<file path="config.mk">
export PLATFORM = asap7
export DESIGN_NAME = step_sequencer
export DESIGN_NICKNAME = d
export VERILOG_FILES = /design/src/rtl/step_sequencer.sv
export SDC_FILE = /design/constraint.sdc
export NUM_CORES = 1
export LEC_CHECK = 0
export ABC_CLOCK_PERIOD_IN_PS = 320
export BUFFER_PORTS_ARGS = -buffer_cell BUFx2_ASAP7_75t_R
export CAP_MARGIN = 40
export CORE_ASPECT_RATIO = 0.75
export CORE_UTILIZATION = 45
export CORNER = TC
export CTS_CLUSTER_DIAMETER = 25
export DETAILED_ROUTE_END_ITERATION = 8
export GPL_TIMING_DRIVEN = 1
export PLACE_DENSITY = 0.74
export REMOVE_ABC_BUFFERS = 1
export SLEW_MARGIN = 20
export SYNTH_ARGS = -nofsm -noshare
export SYNTH_HDL_FRONTEND = slang
export SYNTH_SLANG_ARGS = --single-unit
</file>
<file path="constraint.sdc">
# times in ps, capacitances in fF
create_clock -name clk -period 320 [get_ports clk]
set_clock_uncertainty 20 [all_clocks]
set_input_delay 0 -clock clk [delete_from_list [all_inputs] [get_ports clk]]
set_output_delay 0 -clock clk [all_outputs]
set_load 2 [all_outputs]
</file>
<file path="src/rtl/step_sequencer.sv">
// Step sequencer: walks an index 0..NUM_STATES-1 while start is held, dwelling a
// programmable number of enabled cycles per step, with saturate/wrap/bounce end handling.
module step_sequencer #(
    parameter int NUM_STATES = 5,
    parameter int OUT_W      = 5,
    parameter int DWELL_W    = 8
) (
    input  logic               clk,
    input  logic               reset,
    input  logic               start,
    input  logic               clear,
    input  logic [1:0]         mode,
    input  logic [DWELL_W-1:0] dwell,
    output logic [OUT_W-1:0]   out,
    output logic               ready,
    output logic               done,
    output logic               busy
);

    localparam int IDX_W = (NUM_STATES > 1) ? $clog2(NUM_STATES) : 1;
    localparam logic [IDX_W-1:0] LAST = IDX_W'(NUM_STATES - 1);
    localparam logic [IDX_W-1:0] ONE  = IDX_W'(1);

    typedef enum logic [1:0] {
        MODE_SAT    = 2'd0,
        MODE_WRAP   = 2'd1,
        MODE_BOUNCE = 2'd2,
        MODE_RSVD   = 2'd3
    } mode_e;

    typedef enum logic {
        DIR_UP   = 1'b0,
        DIR_DOWN = 1'b1
    } dir_e;

    logic [IDX_W-1:0]   idx_q, idx_d;
    logic [DWELL_W-1:0] dwell_cnt_q, dwell_cnt_d;
    dir_e               dir_q, dir_d;
    logic               done_q, done_d;

    mode_e              mode_s;
    logic               is_wrap;
    logic               is_bounce;
    logic               at_last;
    logic               at_first;
    logic               parked;
    logic               going_down;
    logic [IDX_W-1:0]   adv_idx;
    dir_e               adv_dir;

    assign mode_s    = mode_e'(mode);
    assign is_wrap   = (mode_s == MODE_WRAP);
    assign is_bounce = (mode_s == MODE_BOUNCE);
    assign at_last   = (idx_q == LAST);
    assign at_first  = (idx_q == '0);
    // Reserved mode falls into the saturate case because it is neither wrap nor bounce.
    assign parked    = at_last && !is_wrap && !is_bounce;

    // At LAST we always descend, even if we entered bounce from another mode with dir=up.
    assign going_down = at_last || ((dir_q == DIR_DOWN) && !at_first);

    // Index and direction that an advance would produce in the current mode.
    always_comb begin
        // NOTE: every always_comb output gets a default first so no path infers a latch.
        adv_idx = idx_q;
        adv_dir = DIR_UP;
        if (is_bounce) begin
            if (going_down) begin
                adv_idx = idx_q - ONE;
                adv_dir = (idx_q == ONE) ? DIR_UP : DIR_DOWN;
            end else begin
                adv_idx = idx_q + ONE;
                adv_dir = ((idx_q + ONE) == LAST) ? DIR_DOWN : DIR_UP;
            end
        end else if (is_wrap) begin
            adv_idx = at_last ? '0 : idx_q + ONE;
        end else if (!at_last) begin
            adv_idx = idx_q + ONE;
        end
    end

    always_comb begin
        idx_d       = idx_q;
        dwell_cnt_d = dwell_cnt_q;
        dir_d       = dir_q;
        done_d      = 1'b0;
        if (clear) begin
            idx_d       = '0;
            dwell_cnt_d = '0;
            dir_d       = DIR_UP;
        end else if (start) begin
            if (parked) begin
                dwell_cnt_d = '0;
            end else if (dwell_cnt_q < dwell) begin
                dwell_cnt_d = dwell_cnt_q + DWELL_W'(1);
            end else begin
                idx_d       = adv_idx;
                dir_d       = adv_dir;
                dwell_cnt_d = '0;
                done_d      = !at_last && (adv_idx == LAST);
            end
        end
    end

    always_ff @(posedge clk or posedge reset) begin
        // NOTE: state registers use non-blocking assignments so all flops update together.
        if (reset) begin
            idx_q       <= '0;
            dwell_cnt_q <= '0;
            dir_q       <= DIR_UP;
            done_q      <= 1'b0;
        end else begin
            idx_q       <= idx_d;
            dwell_cnt_q <= dwell_cnt_d;
            dir_q       <= dir_d;
            done_q      <= done_d;
        end
    end

    // Zero-extend through a wide intermediate so any OUT_W, larger or smaller, works.
    logic [OUT_W+IDX_W-1:0] idx_ext;
    assign idx_ext = {{OUT_W{1'b0}}, idx_q};
    assign out     = idx_ext[OUT_W-1:0];
    assign ready   = at_last;
    assign done    = done_q;
    assign busy    = !parked;

endmodule
</file>
After elaboration in Yosys (flattened, before gate mapping)
Cells that the tools add are included.

Bits in registers: 13. Output and inout port bits: 8. Word-level logic and storage cells: 54.

Add/sub/neg operators: 3. Order comparisons: 1. Eq/ne operators: 8. Multiplexer cells: 25. Reductions and logical operators: 13.

Operators with widths (count): 8-bit two-way mux (4); 3-bit two-way mux (9); 1-bit two-way mux (12); 3-bit equality test (second input constant) (3); 8-bit by 1-bit adder with 8-bit output (second input constant) (1); 8-bit less-than comparator (1); 1-bit logical NOT (5); 1-bit logical AND (4); 2-bit inequality test (second input constant) (2); 3-bit by 1-bit adder with 3-bit output (second input constant) (1); 3-bit by 1-bit equality test with 1-bit output (second input constant) (1); 3-bit logical NOT (1); 3-bit AND reduction (1); 3-bit by 1-bit subtractor with 3-bit output (second input constant) (1); 2-bit by 1-bit equality test with 1-bit output (second input constant) (1); 2-bit equality test (second input constant) (1); 2-bit nonzero test (1); 1-bit logical OR (1).

Logic depth before layout (Yosys ltp)
Gate-level depths: netlist of the first run.

Depth after elaboration: 12. Gate-level depth with buffers: 5.

Least setup slack after synthesis of the first run
OpenSTA, ideal clock, no wires.

Path type: register to register. Start: register dwell_cnt_q[0]. End: register done_q, in the netlist done. Setup time: 22.0 ps. Arrival: 241.1 ps. Required time: 278.0 ps. Path slack: 36.8 ps. Stages on the path, launching flop included: 6. Buffers on the path: 0. Cells stage by stage: DFFASRHQNx1 -> OA211x2 -> OR4x1 -> AO21x1 -> NAND3x1 -> AND5x2.

Cells in the longest elaborated chain, start to end: 5.

RTL lines: from (decl) (line 37) `logic [DWELL_W-1:0] dwell_cnt_q, dwell_cnt_d;`; from (signal assigned) (line 114) `dwell_cnt_q <= dwell_cnt_d;`; 8-bit less-than comparator (line 94) `end else if (dwell_cnt_q < dwell) begin`; 1-bit two-way mux (line 94); 1-bit two-way mux (line 92) `if (parked) begin`; 1-bit two-way mux (line 91) `end else if (start) begin`; 1-bit two-way mux (line 87) `if (clear) begin`; net done_d (line 39) `logic done_q, done_d;`; to (signal assigned) (line 116) `done_q <= done_d;`; to (decl) (line 39).

The timed path passes the listed nets, and every way through them passes these cells. A chain may end at the register's enable or synchronous reset.

Worst setup path in the final report of the first run
Start: register dwell_cnt_q[4]. End: register done_q, in the netlist done.

Same word-level chain as after synthesis.

==> results of run 1 <==
[metal layers]
layer	track usage, %	up-vias	share of wire [%]
M7	0	-	0
M6	0	0	0
M5	2.171	0	4.7
M4	2.072	17	7.9
M3	10.17	51	45
M2	12.16	585	42
M1	-	431	-
[sequential cells by signal (all words and copies together) (netlist names)]
signal and cells:
dir_q 1, done 1, dwell_cnt_q 8, idx_q 3
[report_power, final]
group          leakage [uW]  switching (uW)  internal [uW]  total [uW]
clock              0.000273            15.0           12.7        27.6
sequential          0.00188            2.87           31.4        34.3
combinational        0.0123            12.8           15.2        28.0
total                0.0145            30.6           59.3        89.9
[cell type report]
cell class | instances | area, sq um | share of cell area [%]
multi-input cells | 76 | 9.302 | 49.30
flip-flops and latches | 13 | 4.928 | 26.12
repair buffers | 29 | 2.129 | 11.28
well taps | 36 | 1.050 | 5.564
tie cells | 15 | 0.6561 | 3.478
inverters | 11 | 0.5103 | 2.705
clock buffers | 4 | 0.2916 | 1.546
[critical path, delay by kind of cell (launching register included)]
kind	cells	cell delay (ps)
AO/OA/AOI/OAI	1	30
XOR/XNOR	1	30
buffers and inverters	1	18
flip-flops	1	82
AND/OR/NAND/NOR	3	110
[layout by cell type (no fill, tap or decap), types with 5 or more instances in the layout]
cell / n
INVx1: 9
DFFASRHQNx1: 13
NAND2x1: 5
AO21x1: 5
BUFx2: 32
TIEHIx1: 13
AND3x2: 5
AND2x2: 5
[final timing paths]
path	endpoint	cells past startpoint
max in group asynchronous	dwell_cnt_q[6]	6
min in group asynchronous	dir_q	6
setup reg to reg	done	6
hold reg to reg	dwell_cnt_q[7]	2
hold / removal	dwell_cnt_q[1]	5
setup / recovery	done	6
[logic make-up (layout without fill, tap and decap cells)]
group / count (synthesis) / in the layout / share of synthesized area (%)
flops: 13 / 13 / 32.91
simple gates: 42 / 42 / 29.70
other cells: 2 / 15 / 0.5842
xor+xnor: 10 / 10 / 11.10
compound gates: 22 / 22 / 19.57
fa+ha+maj: 2 / 2 / 1.753
buf+inv: 13 / 44 / 4.382
[per-stage QoR]
stage | utilization [%] | cells | hold slack (ps) | total power (uW)
floorplan | - | 115 | -14.39 | 54.09
global placement | 55.97 | 171 | 8.496 | 61.14
detailed placement | 55.97 | 171 | 8.945 | 61.40
CTS | 58.93 | 184 | 0.9901 | 90.40
global route | 58.93 | 184 | 2.376 | 93.26
finish | 58.93 | 184 | 0.7970 | 89.93
==> impl_metrics.tcl, run 1 <==
set metrics [dict create \
    status "complete, no violations" \
    max_slew.worst_pin.slew_ps 61.94 \
    numCtsBuffers 3 \
    cts-root-buf "BUFx2" \
    syn_to_final_growth_pct 26.00 \
    hold_class "in -> reg" \
    fp.dieH_um 6.995 \
    route.m3.wl_um 115 \
    netlist.area_leader.share_pct 32.91 \
    numPortBuffers 19 \
    crit_fanout 5 \
    fin_nets 163 \
    synth_most_common_cell "DFFASRHQNx1" \
    dr.pass1.iters 2 \
    final_area_sq_um 18.87 \
    syn_area_sq_um 14.97 \
    finalMaxSlewViolations 0 \
    overflow 0 \
    routed_wl_um 253 \
    post-route-period-util_pct 95.84 \
    rsz0062_at_grt "false" \
    cts_setup_buffers 0 \
    die_width_um 8.660 \
    holdBufCountCts 9 \
    crit_path_top_delay_cell "DFFASRHQNx1" \
    p_leak_uw 0.01449 \
    dp_hpwl_um 206.6 \
    synthArstFlopShare_pct 100.0 \
    wl_m2_um 105 \
    power_density_mw_per_mm2 4767 \
    regToRegSetupSlack_ps 13 \
    die_area_sq_um 60.58 \
    drt_iter0_drc 11 \
    initial_core_util_pct 46.77 \
    setup_viol 0 \
    start_kind "flop" \
    endpoint_kind "flop" \
    yosysWarningCount 1 \
    syn_avg_cell_area_sq_um 0.1440 \
    rows 18 \
    max_stage_delay_ps 82 \
    finalHoldViolCount 0 \
    drive_gt1_share_pct 50.68 \
    drc 0 \
    clock-sinks 13 \
    grt_first_pass_wirelength_um 431 \
    clock_latency_ps 41 \
    io_pins 22 \
    fp.coreArea_sq_um 32.02 \
    fin_ws_ps 13.32 \
    grt_pass1_vias 1057 \
    arrival_ps 312 \
    wl_m4_um 20 \
    clockBufferDepth 2 \
    routedWlPerCell_um 1.375 \
    insertedDiodeCount 0 \
    yosys-top-cells-area "DFFASRHQNx1 (33%), XNOR2x1 (3.5%), AND3x2 (3.4%)" \
    post_synth_inst_count 104 \
    fin_crit_ps 306.7 \
    vias 1084 \
    grt_use_total_pct 5.415 \
    synth_common_cells "DFFASRHQNx1 (13), INVx1 (9)" \
    hold_start "start" \
    vias_per_cell 5.891 \
    postPlaceCellArea_sq_um 17.92 \
    synth_flop_cell "DFFASRHQNx1" \
    htreeDepth 1 \
    fin_setup_tns_ps 0 \
    r2r-start "dwell_cnt_q[4]" \
    cp.required_ps 325 \
    path_cells "XNOR2x1, OR5x1, AO21x1, NAND3x1, AND5x2, BUFx2" \
    gp_congestion 0.4900 \
    slew_headroom_pct 80.65 \
    yosysTopAreaCell "DFFASRHQNx1" \
    postCtsResizedCells 0 \
    tritoncts "done" \
    clk_pin_slew_ps 23 \
    vdd_ir_drop_max_v 0.0009889 \
    fmax_mhz 3261 \
    ys_ff_latch 13 \
    post-place-ws_ps 32.94 \
    ys_seq_area_share_pct 32.91 \
    nFillCells 176 \
    maxCapViolCount 0 \
    grt_max_degree 14 \
    synth_cell_types 39 \
    worstSetupPathType "reg -> reg" \
    crit_start "dwell_cnt_q[4]" \
    postRouteAntennaNets 0 \
]
Power figures use the tool's default switching activity.
==> run 2, diff against run 1 <==
- CORE_ASPECT_RATIO: 0.75 -> 2
- CORE_MARGIN: unset -> 2
==> run 2 against run 1 <==
Setup slack got worse by 3.3 ps. Highest routed layer unchanged. Largest cell class unchanged. Critical path depth unchanged. Global-route usage decreased by 1.4 points. Maximum frequency decreased by 1.1%. Combinational power decreased by 5%. Power increased by 0.41%. First-iteration DRC count increased by 100%. Wire length increased by 25%. Worst hold slack improved by 0.42 ps. Core utilization increased by 3.1 points. Non-clock buffer count decreased by 1. Sequential share of layout area decreased by 0.75 points.
==> impl_metrics.tcl, run 2 (same netlist as run 1, synthesis figures left out) <==
set metrics [dict create \
    crit_path_top_delay_cell "DFFASRHQNx1" \
    vdd_ir_drop_max_v 0.001263 \
    clock_latency_ps 42 \
    drc 0 \
    regMostFlops "dwell_cnt_q" \
    hold_class "in -> reg" \
    grt_pass1_vias 1098 \
    fmax_mhz 3226 \
    largest_reg_flops 8 \
    worstSetupPathType "reg -> reg" \
    final_util_pct 62.07 \
    max_stage_delay_ps 81 \
    htreeDepth 1 \
    die_area_sq_um 98.20 \
    cp.required_ps 327 \
    tritoncts "done" \
    mostFrequentLayoutCell "BUFx2" \
    postCtsResizedCells 0 \
    maxCapViolCount 0 \
    cpLargestDelayFamily "simple AND/OR/NAND/NOR gates" \
    top_regs "dwell_cnt_q: 8 flops, idx_q: 3 flops" \
    postRouteAntennaNets 0 \
    p_leak_uw 0.01438 \
    cts-root-buf "BUFx2" \
    finalMaxSlewViolations 0 \
    max_slew.worst_pin.slew_ps 62.32 \
    post-route-period-util_pct 96.88 \
    routed_wl_um 316 \
    drive_gt1_share_pct 50.34 \
    final_cell_mix "BUFx2 (32), DFFASRHQNx1 (13), TIEHIx1 (13)" \
    path_cells "XNOR2x1, OR5x1, AO21x1, NAND3x1, AND5x2, BUFx2" \
    status "complete, no violations" \
    start_kind "flop" \
    dp_hpwl_um 270.3 \
    die_width_um 8.078 \
    holdBufCountCts 9 \
    vias 1115 \
    setup_viol 0 \
    crit_fanout 4 \
    io_pins 22 \
    finalNonFillerCells 205 \
    syn_to_final_growth_pct 29.70 \
    arrival_ps 317 \
    place_inst 192 \
    rows 29 \
    clockBufferDepth 2 \
    vias_per_cell 5.439 \
    clock-sinks 13 \
    initial_core_util_pct 47.86 \
    endpoint_kind "flop" \
    final_area_sq_um 19.42 \
    insertedDiodeCount 0 \
    clk_pin_slew_ps 25 \
    rsz0062_at_grt "false" \
    cts_setup_buffers 0 \
    slew_headroom_pct 80.53 \
    numCtsBuffers 3 \
    gp_congestion 0.5069 \
    fp.dieH_um 12.16 \
    fin_ws_ps 9.974 \
    grt_max_degree 14 \
    numPortBuffers 19 \
    fp.coreArea_sq_um 31.29 \
    fin_crit_ps 310.0 \
    drt_iter0_drc 22 \
    grt_use_total_pct 3.988 \
    grt_first_pass_wirelength_um 499 \
    postPlaceCellArea_sq_um 18.47 \
    worst-path-buf-inv 1 \
    overflow 0 \
    fin_nets 162 \
    post-place-ws_ps 27.80 \
    dr.pass1.iters 2 \
    routedWlPerCell_um 1.541 \
    finalHoldViolCount 0 \
    fin_setup_tns_ps 0 \
    power_density_mw_per_mm2 4650 \
]
[run 2: cell type report]
type / instances / area (sq um)
Timing Repair Buffer: 28 / 2.041
Sequential cell: 13 / 4.928
Clock buffer: 4 / 0.2916
Multi-Input combinational cell: 76 / 9.302
Fill cell: 193 / 11.87
Inverter: 11 / 0.5103
Tap cell: 58 / 1.691
Tie cell: 15 / 0.6561
[run 2: per-stage QoR]
stage	total power, uW	hold slack, ps
CTS	90.64	0.6075
global placement	60.16	8.692
detailed placement	60.69	10.19
finish	90.30	1.217
floorplan	54.09	-14.39
global route	94.18	0.5718
[run 2: final timing paths]
check                      depth (start not counted)        endpoint  slack, ps      startpoint
setup / recovery                                   6            done         10  dwell_cnt_q[6]
hold / removal                                     5  dwell_cnt_q[1]          1           start
setup reg to reg                                   6            done         10  dwell_cnt_q[6]
hold reg to reg                                    2  dwell_cnt_q[7]         62  dwell_cnt_q[7]
max in group asynchronous                          6           dir_q        244           reset
min in group asynchronous                          6        idx_q[0]         11           reset
[run 2: layer usage]
metal  GRT usage (%)  wire length (um)  vias to the layer above
M1                 -                 -                      429
M2             5.899                95                      623
M3             9.872               188                       49
M4             1.557                19                       14
M5             1.721                12                        0
M6                 0                 0                        0
M7                 0                 0                        -
[run 2: report_power, final]
part	switching [uW]	internal, uW
clock	15.9	12.7
sequential	3.69	31.4
combinational	12.3	14.3
total	31.9	58.4
[run 2: tightest hold or removal path, cell delays in order]
cell     delay [ps]
BUFx2            15
BUFx2            21
NOR2x2           15
OAI21x1          11
AND3x2           19
